`config.mk`:
```
export PLATFORM = ihp-sg13g2
export DESIGN_NAME = reaction_round_ctrl
export DESIGN_NICKNAME = d
export VERILOG_FILES = /design/src/rtl/reaction_round_ctrl_pkg.sv /design/src/rtl/reaction_round_ctrl_tick_counter.sv /design/src/rtl/reaction_round_ctrl.sv
export SDC_FILE = /design/constraint.sdc
export NUM_CORES = 1
export LEC_CHECK = 0
export BUFFER_PORTS_ARGS = -buffer_cell sg13g2_buf_2
export CAP_MARGIN = 20
export CORE_UTILIZATION = 45
export CTS_BUF_LIST = sg13g2_buf_4
export DETAILED_ROUTE_END_ITERATION = 7
export PLACE_DENSITY = 0.63
export SYNTH_ARGS = -nofsm -noshare
export SYNTH_HDL_FRONTEND = slang
export SYNTH_SLANG_ARGS = --single-unit
export TNS_END_PERCENT = 5
```
`constraint.sdc`:
```
create_clock -name clk -period 2.1 [get_ports clk]
set_input_delay 0.21 -clock clk [delete_from_list [all_inputs] [get_ports clk]]
set_output_delay 0.21 -clock clk [all_outputs]
set_load 0.05 [all_outputs]
```
`src/rtl/reaction_round_ctrl_pkg.sv`:
```
// Shared encodings and helpers for the reaction game round sequencer.
package reaction_round_ctrl_pkg;

    typedef enum logic [2:0] {
        PH_IDLE   = 3'd0,
        PH_ARM    = 3'd1,
        PH_WAIT   = 3'd2,
        PH_GO     = 3'd3,
        PH_RESULT = 3'd4,
        PH_FINISH = 3'd5
    } phase_e;

    typedef enum logic [1:0] {
        RES_NONE  = 2'd0,
        RES_HIT   = 2'd1,
        RES_EARLY = 2'd2,
        RES_MISS  = 2'd3
    } result_e;

    localparam logic [8:0] BEST_NONE = 9'h1FF;

    // Pre-go delay from a raw LFSR sample; short samples are pushed up by the minimum.
    function automatic logic [8:0] arm_delay(input logic [8:0] rand_val,
                                             input logic [8:0] min_delay);
        logic [8:0] v;
        v = (rand_val < min_delay) ? rand_val + min_delay : rand_val;
        return (v == '0) ? min_delay : v;
    endfunction

endpackage

```
`src/rtl/reaction_round_ctrl_tick_counter.sv`:
```
// 9-bit loadable up/down counter advanced by a tick enable, with a terminal-count flag.
module tick_counter (
    input  logic       clk,
    input  logic       rst_n,
    input  logic       i_load,
    input  logic [8:0] i_load_val,
    input  logic       i_en,
    input  logic       i_up,
    input  logic [8:0] i_tc_val,
    output logic [8:0] o_count,
    output logic       o_tc
);

    logic [8:0] r_count;

    // NOTE: non-blocking assignments make every flop sample pre-edge values, so the
    // counters and the FSM that reads them advance together without race.
    always_ff @(posedge clk or negedge rst_n) begin
        if (!rst_n) begin
            r_count <= '0;
        end else if (i_load) begin
            r_count <= i_load_val;
        end else if (i_en) begin
            r_count <= i_up ? r_count + 9'd1 : r_count - 9'd1;
        end
    end

    assign o_count = r_count;
    assign o_tc    = (r_count == i_tc_val);

endmodule

```
`src/rtl/reaction_round_ctrl.sv`:
```
// Multi-round reaction game sequencer: random delay, go window, scoring and round
// bookkeeping, driven by a 100 Hz tick enable.
module reaction_round_ctrl
    import reaction_round_ctrl_pkg::*;
#(
    parameter int ROUNDS     = 5,
    parameter int MIN_DELAY  = 100,
    parameter int TIMEOUT    = 300,
    parameter int HOLD_TICKS = 100
) (
    input  logic       clk,
    input  logic       rst_n,
    input  logic       tick,
    input  logic       start,
    input  logic       abort,
    input  logic       press,
    input  logic [8:0] rand_val,
    output logic       lfsr_load,
    output logic [2:0] phase,
    output logic       go,
    output logic [2:0] round_idx,
    output logic [1:0] result,
    output logic [8:0] reaction_time,
    output logic [8:0] best_time,
    output logic [2:0] hits,
    output logic       done
);

    localparam logic [8:0] MIN9       = 9'(MIN_DELAY);
    localparam logic [8:0] RX_LAST    = 9'(TIMEOUT - 1);
    localparam logic [8:0] HOLD9      = 9'(HOLD_TICKS);
    localparam logic [2:0] ROUND_LAST = 3'(ROUNDS - 1);

    phase_e     r_state, w_next;
    logic       w_dly_load, w_dly_en, w_rx_load, w_rx_en;
    logic [8:0] w_dly_val, w_dly_cnt, w_rx_cnt;
    logic       w_dly_tc, w_rx_tc, w_dly_exp;
    logic       w_start_acc, w_hit, w_early, w_miss, w_hold_done, w_last;

    logic       r_lfsr_load, r_done;
    logic [2:0] r_round, r_hits;
    result_e    r_result;
    logic [8:0] r_react, r_best;

    // Delay counter serves both the pre-go wait and the result hold.
    tick_counter u_delay (
        .clk        (clk),
        .rst_n      (rst_n),
        .i_load     (w_dly_load),
        .i_load_val (w_dly_val),
        .i_en       (w_dly_en),
        .i_up       (1'b0),
        .i_tc_val   (9'd1),
        .o_count    (w_dly_cnt),
        .o_tc       (w_dly_tc)
    );

    tick_counter u_react (
        .clk        (clk),
        .rst_n      (rst_n),
        .i_load     (w_rx_load),
        .i_load_val (9'd0),
        .i_en       (w_rx_en),
        .i_up       (1'b1),
        .i_tc_val   (RX_LAST),
        .o_count    (w_rx_cnt),
        .o_tc       (w_rx_tc)
    );

    // A zero count (HOLD_TICKS of 0) expires on the first tick instead of wrapping.
    assign w_dly_exp = w_dly_tc || (w_dly_cnt == '0);
    assign w_last    = (r_round == ROUND_LAST);

    always_ff @(posedge clk or negedge rst_n) begin
        if (!rst_n) r_state <= PH_IDLE;
        else        r_state <= w_next;
    end

    // NOTE: every signal written here gets a default first so no path infers a latch.
    always_comb begin
        w_next      = r_state;
        w_dly_load  = 1'b0;
        w_dly_val   = arm_delay(rand_val, MIN9);
        w_dly_en    = 1'b0;
        w_rx_load   = 1'b0;
        w_rx_en     = 1'b0;
        w_start_acc = 1'b0;
        w_hit       = 1'b0;
        w_early     = 1'b0;
        w_miss      = 1'b0;
        w_hold_done = 1'b0;
        case (r_state)
            PH_IDLE, PH_FINISH: begin
                if (start) begin
                    w_start_acc = 1'b1;
                    w_next      = PH_ARM;
                end
            end
            PH_ARM: begin
                w_dly_load = 1'b1;
                w_next     = PH_WAIT;
            end
            PH_WAIT: begin
                if (press) begin
                    w_early = 1'b1;
                    w_next  = PH_RESULT;
                end else if (tick) begin
                    w_dly_en = 1'b1;
                    if (w_dly_exp) begin
                        w_rx_load = 1'b1;
                        w_next    = PH_GO;
                    end
                end
            end
            PH_GO: begin
                if (press) begin
                    w_hit  = 1'b1;
                    w_next = PH_RESULT;
                end else if (tick) begin
                    if (w_rx_tc) begin
                        w_miss = 1'b1;
                        w_next = PH_RESULT;
                    end else begin
                        w_rx_en = 1'b1;
                    end
                end
            end
            PH_RESULT: begin
                if (tick) begin
                    w_dly_en = 1'b1;
                    if (w_dly_exp) begin
                        w_hold_done = 1'b1;
                        w_next      = w_last ? PH_FINISH : PH_ARM;
                    end
                end
            end
            default: w_next = PH_IDLE;
        endcase
        if (w_hit || w_early || w_miss) begin
            w_dly_load = 1'b1;
            w_dly_val  = HOLD9;
        end
        // abort beats every event: no score, done or reseed side effects survive it.
        if (abort) begin
            w_next      = PH_IDLE;
            w_start_acc = 1'b0;
            w_hit       = 1'b0;
            w_early     = 1'b0;
            w_miss      = 1'b0;
            w_hold_done = 1'b0;
        end
    end

    always_comb begin
        phase = r_state;
        go    = (r_state == PH_GO);
    end

    always_ff @(posedge clk or negedge rst_n) begin
        if (!rst_n) begin
            r_lfsr_load <= 1'b0;
            r_done      <= 1'b0;
            r_round     <= '0;
            r_hits      <= '0;
            r_result    <= RES_NONE;
            r_react     <= '0;
            r_best      <= BEST_NONE;
        end else begin
            r_lfsr_load <= w_start_acc;
            r_done      <= w_hold_done && w_last;
            if (w_start_acc) begin
                r_round  <= '0;
                r_hits   <= '0;
                r_result <= RES_NONE;
                r_best   <= BEST_NONE;
            end
            if (w_hit) begin
                r_result <= RES_HIT;
                r_react  <= w_rx_cnt;
                r_hits   <= r_hits + 3'd1;
                if (w_rx_cnt < r_best) r_best <= w_rx_cnt;
            end
            if (w_early) r_result <= RES_EARLY;
            if (w_miss)  r_result <= RES_MISS;
            if (w_hold_done && !w_last) r_round <= r_round + 3'd1;
        end
    end

    assign lfsr_load     = r_lfsr_load;
    assign done          = r_done;
    assign round_idx     = r_round;
    assign hits          = r_hits;
    assign result        = r_result;
    assign reaction_time = r_react;
    assign best_time     = r_best;

endmodule

```
==> Word level (Yosys, flattened, before mapping) <==
Index checks and enable logic that the tools add are counted.
W data, S select, Z words.
{ "word_totals": {"word_cells": 105, "mem_bits_rw": 0, "mem_bits_ro": 0, "latchBits": 0, "output_inout_bits": 32, "mem_count": 0, "ff_bits": 49, "inputBits": 15} }
{ "op_classes": {"n_addsub": 5, "shift": 0, "n_bitwise": 0, "n_lt_le_gt_ge": 2, "reduce_logical": 16, "n_mul": 0, "div": 0, "eq_ne": 15, "mux": 57} }
{ "op_table": {"columns": ["cell", "count"], "rows": [
  ["$mux W9", 10],
  ["$mux W3", 14],
  ["$mux W1", 27],
  ["$logic_not A9 Y1", 2],
  ["$pmux W3 S5", 1],
  ["$ne A4 B4 Y1 const B", 3],
  ["$add A9 B1 Y9 const B", 1],
  ["$add A9 B7 Y9 const B", 1],
  ["$eq A3 B3 Y1 const B", 3],
  ["$eq A9 B1 Y1 const B", 1],
  ["$eq A9 B9 Y1 const B", 1],
  ["$lt A9 B7 Y1 const B", 1],
  ["$lt A9 B9 Y1", 1],
  ["$ne A3 B3 Y1 const B", 3],
  ["$sub A9 B1 Y9 const B", 1],
  ["$mux W2", 4],
  ["$reduce_bool A2 Y1", 4],
  ["$reduce_and A7 Y1", 1],
  ["$add A3 B1 Y3 const B", 2],
  ["$eq A3 B2 Y1 const B", 2],
  ["$ne A4 B3 Y1 const B", 1],
  ["$reduce_bool A4 Y1", 1],
  ["$eq A3 B1 Y1 const B", 1],
  ["$logic_not A3 Y1", 1],
  ["other kinds (5)", 8]
]} }

==> Depth between registers and ports, before layout <==
Gate-level depths: netlist of run 1.
{ "logic_depth": {"depth_word": 8, "depth_mapped": 9, "depth_no_buf": 7} }

==> Cells and area by module <==
A second synthesis of run 1 with hierarchy kept.
{ "hier_totals": {"hier_cells": 416, "hier_area_um2": 6261.3} }
{ "by_module_without_submodules": {"columns": ["module", "seq_area_each_um2", "cells_per_inst", "area_per_inst_um2", "n_inst"], "rows": [
  ["reaction_round_ctrl", 1518.7, 234, 3452.7, 1],
  ["tick_counter", 440.9, 91, 1404.3, 2]
]} }

==> Least setup slack after synthesis of run 1 <==
OpenSTA, ideal clock, no wires.
{ "synth_path": {"path_type": "register to register", "from": "reg r_state[0], in the netlist phase[0]", "to": "reg r_hits[0], in the netlist hits[0]", "stages_incl_launch_ff": 7, "n_path_buf": 2, "arrival_ns": 1.276, "t_required_ns": 1.968, "period_less_slack_ns": 1.408, "setup_time_ns": 0.132, "slack_ns": 0.692, "path_cell_list": "dfrbpq_1 -> buf_2 -> nand3b_1 -> inv_1 -> nand2_1 -> buf_1 -> o21ai_1"} }
{ "synth_via": {"elab_cells_between_ends": 10, "cone_classes": "2 x eq/ne; 5 x mux; 3 x reduce/logical"} }
{ "synth_lines": {"columns": ["item", "line_no", "rtl"], "rows": [
  ["start, declared", "reaction_round_ctrl.sv:34", "phase_e r_state, w_next;"],
  ["start signal, assigned", "reaction_round_ctrl.sv:76", "else r_state <= w_next;"],
  ["$eq A3 B2 Y1 *", null, null],
  ["via go", "reaction_round_ctrl.sv:20", "output logic go,"],
  ["$mux W1 *", "reaction_round_ctrl.sv:92", "case (r_state)"],
  ["$mux W1 *", "reaction_round_ctrl.sv:144", "if (abort) begin"],
  ["$mux W3 or $reduce_bool A2 Y1 (tied branches)", null, null],
  ["end signal, assigned", "reaction_round_ctrl.sv:180", "r_hits <= r_hits + 3'd1;"],
  ["end, declared", "reaction_round_ctrl.sv:41", "logic [2:0] r_round, r_hits;"]
]} }
Mark *: on every way through the listed nets, which the timed path passes. The rest lies on a longest branch.
A chain may end at the register's enable or synchronous reset.

==> Worst setup path after layout of run 1 <==
{ "layout_path": {"from": "reg r_state[1], in the netlist phase[1]", "to": "reg r_best[0], in the netlist best_time[0]"} }
{ "layout_via": {"elab_chain_len": 7, "elab_cells_between_ends": 11, "cone_classes": "2 x eq/ne; 7 x mux; 2 x reduce/logical"} }
{ "layout_lines": {"columns": ["item", "line_no", "rtl"], "rows": [
  ["$eq A3 B3 Y1 or $logic_not A3 Y1 (tied branches)", "reaction_round_ctrl.sv:92", null],
  ["$reduce_or A2 Y1", "reaction_round_ctrl.sv:92", null],
  ["$mux W1", "reaction_round_ctrl.sv:92", null],
  ["$mux W1", "reaction_round_ctrl.sv:144", null],
  ["$mux W9", "reaction_round_ctrl.sv:171", "if (w_start_acc) begin"],
  ["$mux W9", "reaction_round_ctrl.sv:181", "if (w_rx_cnt < r_best) r_best <= w_rx_cnt;"],
  ["$mux W9 *", "reaction_round_ctrl.sv:177", "if (w_hit) begin"],
  ["end signal, assigned", "reaction_round_ctrl.sv:181", null],
  ["end, declared", "reaction_round_ctrl.sv:43", "logic [8:0] r_react, r_best;"]
]} }
Every way passes the cells marked *; elsewhere a longest branch is shown, timed or not.

==> impl_metrics.json, run 1 <==
{
  "total_leakage_power_nw": 361,
  "period_minus_slack_ps": 1600,
  "nNetsFinal": 423,
  "drive_gt1_frac": 0.143,
  "critPathKind": "flop to flop",
  "finalInstanceArea_sq_um": 5870,
  "drc": 0,
  "ys_top_cells_by_area": "dfrbpq_1 (46%), o21ai_1 (4.8%), nor2_1 (4.6%)",
  "dp_hpwl_um": 7710,
  "fp-row-count": 28,
  "viasPerCell": 6.32,
  "htree_levels": 3,
  "fin_cells": 413,
  "cts.sinks": 49,
  "max_slew_margin": 0.822,
  "ys.flop_type": "dfrbpq_1",
  "finalWirelength_um": 10000,
  "yosysWarningCount": 1,
  "p_sw_frac": 0.328,
  "die_x_um": 143,
  "grt_pass1_vias": 2712,
  "place_area_sq_um": 5700,
  "synth_top_area_frac": 0.456,
  "slew_viol_final": 0,
  "power_mw": 3.06,
  "power.internal_mw": 2.06,
  "drtAntennaViolNets": 0,
  "syn_to_final_growth_pct": 11.5,
  "pwr-share-comb": 0.323,
  "clock_path_buffers": 2,
  "grt_max_degree": 9,
  "cp-start-kind": "flop",
  "drt_pass1_iterations": 4,
  "io_pins": 47,
  "worst_slew_pin_slew_ps": 446,
  "die-area_sq_um": 20500,
  "worst_slack_ps": 502,
  "synth_cells": 344,
  "taps": 0,
  "tns_ps": 0,
  "max_clock_freq_mhz": 626,
  "cts_resized": 0,
  "netlist_area_sq_um": 5260,
  "pwr-share-seq": 0.551,
  "hold_viol": 0,
  "synthesis.nets": 359,
  "clk_latency_ps": 240,
  "antenna_found_initial": 0,
  "yosysSeqAreaShare": 0.456,
  "clkPwrFrac": 0.125,
  "final_util": 0.515,
  "cp_max_fo": 8,
  "clkTransAtPathRegs_ps": 50,
  "yosysTopAreaCell": "dfrbpq_1",
  "drtIter0Drc": 218,
  "rsz0062_at_grt": "no",
  "die_y_um": 143,
  "gp_congestion": 0.485,
  "p_sw_mw": 1.00,
  "worstSetupEndpointType": "flop",
  "drv_fanout": 0,
  "track_usage": 0.0685,
  "io_buffers": 46,
  "dr_total_vias": 2610,
  "core_area_sq_um": 11400,
  "cts_setup_buffers": 0,
  "ir_drop_mv": 13.7,
  "route.detailed.wl_per_inst_um": 24.2,
  "hp-class": "input port to flop",
  "maxCapViolations": 0,
  "synth.distinct_cells": 31,
  "start_util": 0.462,
  "diodes": 0,
  "fin_crit_sh": 0.761,
  "crit_required_ps": 2220,
  "setup-violations-final": 0,
  "cts-buffers-inserted": 9,
  "cp.arrival_ps": 1720,
  "grt_pass1_wl_um": 16200,
  "dp_slack_ps": 538,
  "syn_avg_cell_area_sq_um": 15.3,
  "grt.overflow.total": 0,
  "synth-seq-cells": 49,
  "whs_ps": 156,
  "dpl.cell_count": 397,
  "fin_skew_ps": 6.89,
  "status": "complete, no violations",
  "hold_buffers": 0,
  "cts-root-buf": "buf_4",
  "p_per_area_nw_per_um2": 522,
  "cts_tree": "built"
}
## path summary, 6_finish.rpt
| path | from | end | slack (ps) | depth (start not counted) |
|---|---|---|---|---|
| worst min-delay path | abort | phase[0] | 160 | 2 |
| worst min register to register | reaction_time[7] | reaction_time[7] | 290 | 2 |
| max in group asynchronous | rst_n | u_delay.o_count[2] | 1320 | 3 |
| worst max-delay path | phase[1] | best_time[0] | 500 | 7 |
| worst max register to register | phase[1] | best_time[0] | 500 | 7 |
| min in group asynchronous | rst_n | reaction_time[0] | 220 | 1 |
## power by group through the flow
stage | Clock, mW | Combinational [mW] | Sequential (mW)
floorplan | 0 | 0.563 | 1.85
global placement | 0 | 0.982 | 1.70
detailed placement | 0 | 0.985 | 1.71
CTS | 0.395 | 0.991 | 1.69
global route | 0.434 | 1.09 | 1.71
finish | 0.384 | 0.991 | 1.69
## routing by layer
metal | wire length [um] | up-vias | GRT usage | part of all wire
Metal1 | - | 1378 | - | -
Metal2 | 5120 | 1201 | 0.162 | 0.51
Metal3 | 4790 | 31 | 0.116 | 0.48
Metal4 | 105 | 0 | 0.000456 | 0.010
Metal5 | 0 | - | 0 | 0
## state kept, by name, summed over array words and instances, names as in the netlist
signal           count
best_time            9
reaction_time        9
u_delay.o_count      9
u_react.o_count      9
hits                 3
phase                3
round_idx            3
result               2
done                 1
lfsr_load            1
## area by class of cell
| class | count | area [sq um] |
|---|---|---|
| Clock inverter | 7 | 38.1 |
| Timing Repair Buffer | 68 | 577 |
| Clock buffer | 9 | 131 |
| Inverter | 35 | 191 |
| Fill cell | 690 | 5510 |
| Sequential cell | 49 | 2400 |
| Multi-Input combinational cell | 245 | 2530 |
## cell usage in the layout, fill, tap and decap left out, types with 2 or more instances in the layout
| cell type | instances |
|---|---|
| buf_2 | 46 |
| mux2_1 | 11 |
| a221oi_1 | 10 |
| nand2b_1 | 6 |
| or3_1 | 3 |
| xnor2_1 | 11 |
| buf_4 | 9 |
| xor2_1 | 2 |
| nand4_1 | 9 |
| or2_1 | 3 |
| nor3_1 | 7 |
| and3_1 | 7 |
| nor2b_1 | 7 |
| a22oi_1 | 14 |
| o21ai_1 | 28 |
| dfrbpq_1 | 49 |
| nand3_1 | 21 |
| nand2_1 | 30 |
| a21oi_1 | 9 |
| nand3b_1 | 5 |
| inv_1 | 42 |
| a21o_1 | 8 |
| and4_1 | 4 |
| nor4_1 | 5 |
| buf_1 | 22 |
| nor2_1 | 33 |
| nor4_2 | 2 |
| and2_1 | 7 |
## cells in the mapped netlist (4+ instances only)
cell type and number:
a21oi_1 9, dfrbpq_1 49, a22oi_1 14, a221oi_1 10
and3_1 7, buf_2 5, nor3_1 7, nor2_1 33
xnor2_1 11, inv_1 35, nand2b_1 6, a21o_1 8
nand2_1 30, nor2b_1 7, nand3_1 21, mux2_1 11
o21ai_1 28, and2_1 7, nand4_1 9, nor4_1 5
buf_1 7, nand3b_1 5, and4_1 4
## cell families after synthesis
| kind of cell | after synthesis | synth area share |
|---|---|---|
| AO/OA/AOI/OAI | 69 | 0.140 |
| XOR/XNOR | 13 | 0.0359 |
| buffers and inverters | 50 | 0.0628 |
| flip-flops | 49 | 0.456 |
| multiplexers | 11 | 0.0379 |
| AND/OR/NAND/NOR | 152 | 0.267 |
## critical path, stage by stage, from the launching register on
cell and delay, ps:
dfrbpq_1 230, buf_1 160, nor2b_1 210, and3_1 220, o21ai_1 110, a221oi_1 100, buf_1 240, mux2_1 220
No activity file was read; power rests on OpenSTA's default activity.
==> run 2: changes to the inputs <==
Settings changed: PLACE_DENSITY 0.63 to 0.66.
Clock period 2.1 ns to 1.46 ns, I/O delays scaled along.
==> run 2 against run 1 <==
Compared with the run above: critical path depth down 1; sequential power increased by 43%; global-route usage is essentially flat; cell area is 3.0% higher; critical path type unchanged; largest cell class unchanged.
==> impl_metrics.json, run 2 (synthesized netlist as in run 1, its figures left out) <==
{
  "slew_viol_final": 0,
  "slowest_stage": "buf_1",
  "critPathKind": "flop to flop",
  "cts-root-buf": "buf_4",
  "grt_use_metal4": 0,
  "total_leakage_power_nw": 356,
  "cts_tree": "built",
  "gr-usage-metal3": 0.104,
  "rr_startpoint": "phase[1]",
  "gp_congestion": 0.484,
  "clock_path_buffers": 2,
  "antenna_found_initial": 0,
  "final_common_cell": "buf_2",
  "critPathMaxStageDelay_ps": 250,
  "dp_slack_ps": 105,
  "die_y_um": 143,
  "start_util": 0.462,
  "place_area_sq_um": 5840,
  "setup-violations-final": 0,
  "maxCapViolations": 0,
  "cts-buffers-inserted": 9,
  "rsz0062_at_grt": "no",
  "power.internal_mw": 3.02,
  "clkTransAtPathRegs_ps": 50,
  "endpoint": "best_time[7]",
  "hold_buffers": 0,
  "drtIter0Drc": 204,
  "power_mw": 4.46,
  "cp_cell_sequence": "nor2b_1 -> and3_1 -> o21ai_1 -> a221oi_1 -> buf_1 -> mux2_1",
  "finalWirelength_um": 9930,
  "dp_hpwl_um": 7850,
  "core_area_sq_um": 11400,
  "nNetsFinal": 442,
  "cp_max_fo": 8,
  "drt_pass1_iterations": 4,
  "ir_drop_mv": 7.05,
  "drive_gt1_frac": 0.153,
  "path_delay_family": "simple AND/OR/NAND/NOR gates",
  "path_depth": 6,
  "worstSetupEndpointType": "flop",
  "max_slew_margin": 0.865,
  "drtAntennaViolNets": 0,
  "p_sw_frac": 0.322,
  "grt_max_degree": 9,
  "grt-busiest-layer": "Metal2",
  "critPathLaunch": "phase[1]",
  "tns_ps": 0,
  "p_sw_mw": 1.44,
  "period_minus_slack_ps": 1330,
  "track_usage": 0.0688,
  "reg2reg_depth": 6,
  "htree_levels": 3,
  "cp.arrival_ps": 1450,
  "cp-start-kind": "flop",
  "viasPerCell": 6.11,
  "worst_slew_pin_slew_ps": 339,
  "fp-row-count": 28,
  "grt_pass1_wl_um": 16100,
  "io_pins": 47,
  "hp-class": "input port to flop",
  "worst_slack_ps": 131,
  "nFillCells": 671,
  "drc": 0,
  "status": "complete, no violations",
  "fin_skew_ps": 5.79,
  "grt.overflow.total": 0,
  "pwr-share-comb": 0.334,
  "route.detailed.wl_per_inst_um": 23.0,
  "dr_total_vias": 2638,
  "clk_latency_ps": 240,
  "fin_crit_sh": 0.910,
  "reg2reg_slack_ps": 130,
  "dpl.cell_count": 413,
  "max_clock_freq_mhz": 753,
  "taps": 0,
  "fin_cells": 432,
  "layout_common_cells": "buf_2 (50), dfrbpq_1 (49), inv_1 (42), buf_1 (34), nor2_1 (33)",
  "diodes": 0,
  "finalInstanceArea_sq_um": 6040,
  "clkPwrFrac": 0.123,
  "io_buffers": 46,
  "drv_fanout": 0,
  "cts.sinks": 49,
  "hold_viol": 0,
  "holdPathStages": 2,
  "grt_pass1_vias": 2630,
  "syn_to_final_growth_pct": 14.9,
  "rr_endpoint": "best_time[7]",
  "pwr-share-seq": 0.543,
  "gr-usage-metal2": 0.181,
  "cp_num_buf_inv": 1,
  "die_x_um": 143,
  "die-area_sq_um": 20500,
  "p_per_area_nw_per_um2": 738,
  "crit_required_ps": 1580
}
## run 2: per-layer routing
metal,part of all wire,up-vias,wire [um]
Metal1,-,1411,-
Metal2,0.55,1165,5450
Metal3,0.43,60,4230
Metal4,0.024,2,242
Metal5,0.00060,-,6
## run 2: layout make-up
| cell class | instances | area (sq um) | share of cell area |
|---|---|---|---|
| Timing Repair Buffer | 87 | 753 | 0.125 |
| Inverter | 35 | 191 | 0.0315 |
| Multi-Input combinational cell | 245 | 2530 | 0.419 |
| Clock buffer | 9 | 131 | 0.0216 |
| Sequential cell | 49 | 2400 | 0.397 |
| Clock inverter | 7 | 38.1 | 0.00631 |
## run 2: worst min path at each step
| stage | startpoint | end | slack [ps] |
|---|---|---|---|
| 6_report | abort | phase[1] | 100 |
| 5_1_grt | abort | phase[1] | 80 |
| 4_1_cts | abort | phase[1] | 80 |
| 3_5_place_dp | reaction_time[7] | reaction_time[7] | 280 |
| 3_3_place_gp | reaction_time[6] | reaction_time[6] | 270 |
| 2_1_floorplan | abort | phase[0] | 200 |
## run 2: what timing repair did
action	4_1_cts	5_1_grt
gates resized for setup	0	1
setup buffers	0	3
endpoints found under the hold margin	0	0
endpoints found under the setup margin	0	6
## run 2: per-stage QoR
step	utilization	hold WS, ps
after global routing	0.531	79.5
after detailed placement	0.514	277
after CTS	0.528	82.9
after floorplan	-	202
final	0.531	95.7
after global placement	0.514	272
## run 2: power by group through the flow
stage          Combinational, mW  Sequential, mW  Clock [mW]
4_1_cts                     1.48            2.42       0.568
6_report                    1.49            2.42       0.547
2_1_floorplan              0.810            2.66           0
5_1_grt                     1.64            2.46       0.619
3_3_place_gp                1.46            2.44           0
3_5_place_dp                1.47            2.45           0
==> run 3: changes to the inputs <==
Settings changed: CORE_UTILIZATION 45 to 53, PLACE_DENSITY 0.66 to 0.76, REMOVE_ABC_BUFFERS from default to 1.
==> run 3 against run 2 <==
Compared with the run above: clock skew up 2.0 ps; clock power up 2%; first-iteration DRC count up 16%; sequential share of layout area up 0.43 points; die area down 12%; via count up 2.7%; maximum frequency down 3.3%; critical endpoint is now round_idx[1].
==> impl_metrics.json, run 3 (synthesized netlist as in run 1, its figures left out) <==
{
  "status": "complete, no violations",
  "io_pins": 47,
  "fin_crit_sh": 0.941,
  "cp.arrival_ps": 1490,
  "cts.sinks": 49,
  "gp_congestion": 0.492,
  "finalInstanceArea_sq_um": 5980,
  "cp-start-kind": "flop",
  "grt_pass1_wl_um": 15900,
  "hold_buffers": 0,
  "taps": 0,
  "cts_tree": "built",
  "nNetsFinal": 436,
  "crit_required_ps": 1580,
  "finalWirelength_um": 9960,
  "route.detailed.wl_per_inst_um": 23.4,
  "total_leakage_power_nw": 241,
  "start_util": 0.560,
  "die_x_um": 135,
  "reg2reg_depth": 5,
  "io_buffers": 46,
  "cpMostUsedCell": "mux2_1",
  "maxCapViolations": 0,
  "syn_to_final_growth_pct": 13.6,
  "die-area_sq_um": 18100,
  "reg2reg_slack_ps": 90,
  "slowest_stage": "or4_1",
  "cts-root-buf": "buf_4",
  "p_per_area_nw_per_um2": 743,
  "drtIter0Drc": 236,
  "rsz0062_at_grt": "yes",
  "drc": 0,
  "cp_cell_sequence": "nor4_2 -> nand4_1 -> or4_1 -> mux2_1 -> mux2_1",
  "slew_viol_final": 0,
  "hold_viol": 0,
  "setup-violations-final": 0,
  "grt.overflow.total": 0,
  "critPathMaxStageDelay_ps": 310,
  "drive_gt1_frac": 0.153,
  "cts-buffers-inserted": 9,
  "viasPerCell": 6.36,
  "core_area_sq_um": 9390,
  "clkTransAtPathRegs_ps": 50,
  "fin_skew_ps": 7.83,
  "rr_startpoint": "u_delay.o_count[3]",
  "htree_levels": 3,
  "layout_common_cells": "buf_2 (51), dfrbpq_1 (49), inv_1 (42), nor2_1 (33), nand2_1 (30)",
  "dp_hpwl_um": 7660,
  "hp-class": "input port to flop",
  "cp_max_fo": 6,
  "drv_fanout": 0,
  "track_usage": 0.0769,
  "fp-row-count": 25,
  "max_clock_freq_mhz": 728,
  "die_y_um": 135,
  "critPathKind": "flop to flop",
  "diodes": 0,
  "worstSetupEndpointType": "flop",
  "clock_path_buffers": 2,
  "antenna_found_initial": 0,
  "worst_slew_pin_slew_ps": 384,
  "power_mw": 4.44,
  "rr_endpoint": "round_idx[1]",
  "dr_total_vias": 2710,
  "period_minus_slack_ps": 1370,
  "clk_latency_ps": 240,
  "whs_endpoint": "phase[1]",
  "final_common_cell": "buf_2",
  "drt_pass1_iterations": 4,
  "grt_max_degree": 9,
  "drtAntennaViolNets": 0,
  "hp-start": "abort",
  "place_area_sq_um": 5810,
  "max_slew_margin": 0.847,
  "holdPathStages": 2,
  "ir_drop_mv": 6.62,
  "grt_pass1_vias": 2713
}
## run 3: worst max-delay path by stage
stage	startpoint	endpoint	slack (ps)	cells past startpoint
final	u_delay.o_count[3]	round_idx[1]	90	5
after floorplan	phase[1]	best_time[0]	-170	5
after CTS	phase[1]	best_time[0]	100	6
after global placement	phase[1]	best_time[1]	140	6
after global routing	phase[0]	u_delay.o_count[1]	-0.5	7
after detailed placement	phase[1]	best_time[0]	110	6
## run 3: layer usage
metal,vias up,routed length (um),global-route usage
Metal3,64,4280,0.117
Metal5,-,4,0
Metal1,1402,-,-
Metal2,1242,5350,0.199
Metal4,2,319,0.00129
## run 3: critical path: cells and delay by family (launching register included)
family,cells,cell delay [ps]
and+or+nand+nor,3,750
DFF,1,230
muxes,2,270
## run 3: report_power, final
group	switching [mW]	internal (mW)	total, mW
combinational	0.944	0.506	1.45
clock	0.315	0.242	0.557
sequential	0.194	2.24	2.44
## run 3: layout make-up
type | instances | area, sq um
Sequential cell | 49 | 2400
Inverter | 35 | 191
Multi-Input combinational cell | 245 | 2530
Clock inverter | 7 | 38.1
Timing Repair Buffer | 81 | 688
Clock buffer | 9 | 131
Fill cell | 496 | 3410
## run 3: what timing repair did
| action | CTS | global route |
|---|---|---|
| setup buffers | 0 | 0 |
| gates resized for setup | 0 | 1 |
| endpoints found under the setup margin | 0 | 6 |
## run 3: per-stage QoR
step	worst slack [ps]	utilization	cells	hold slack [ps]	setup TNS, ps
after floorplan	-169	-	329	202	-2750
after detailed placement	106	0.618	410	276	0
after CTS	95.5	0.636	426	81.4	0
final	85.8	0.637	426	97.0	0
after global placement	142	0.618	410	272	0
after global routing	-0.489	0.637	426	82.8	-0.489
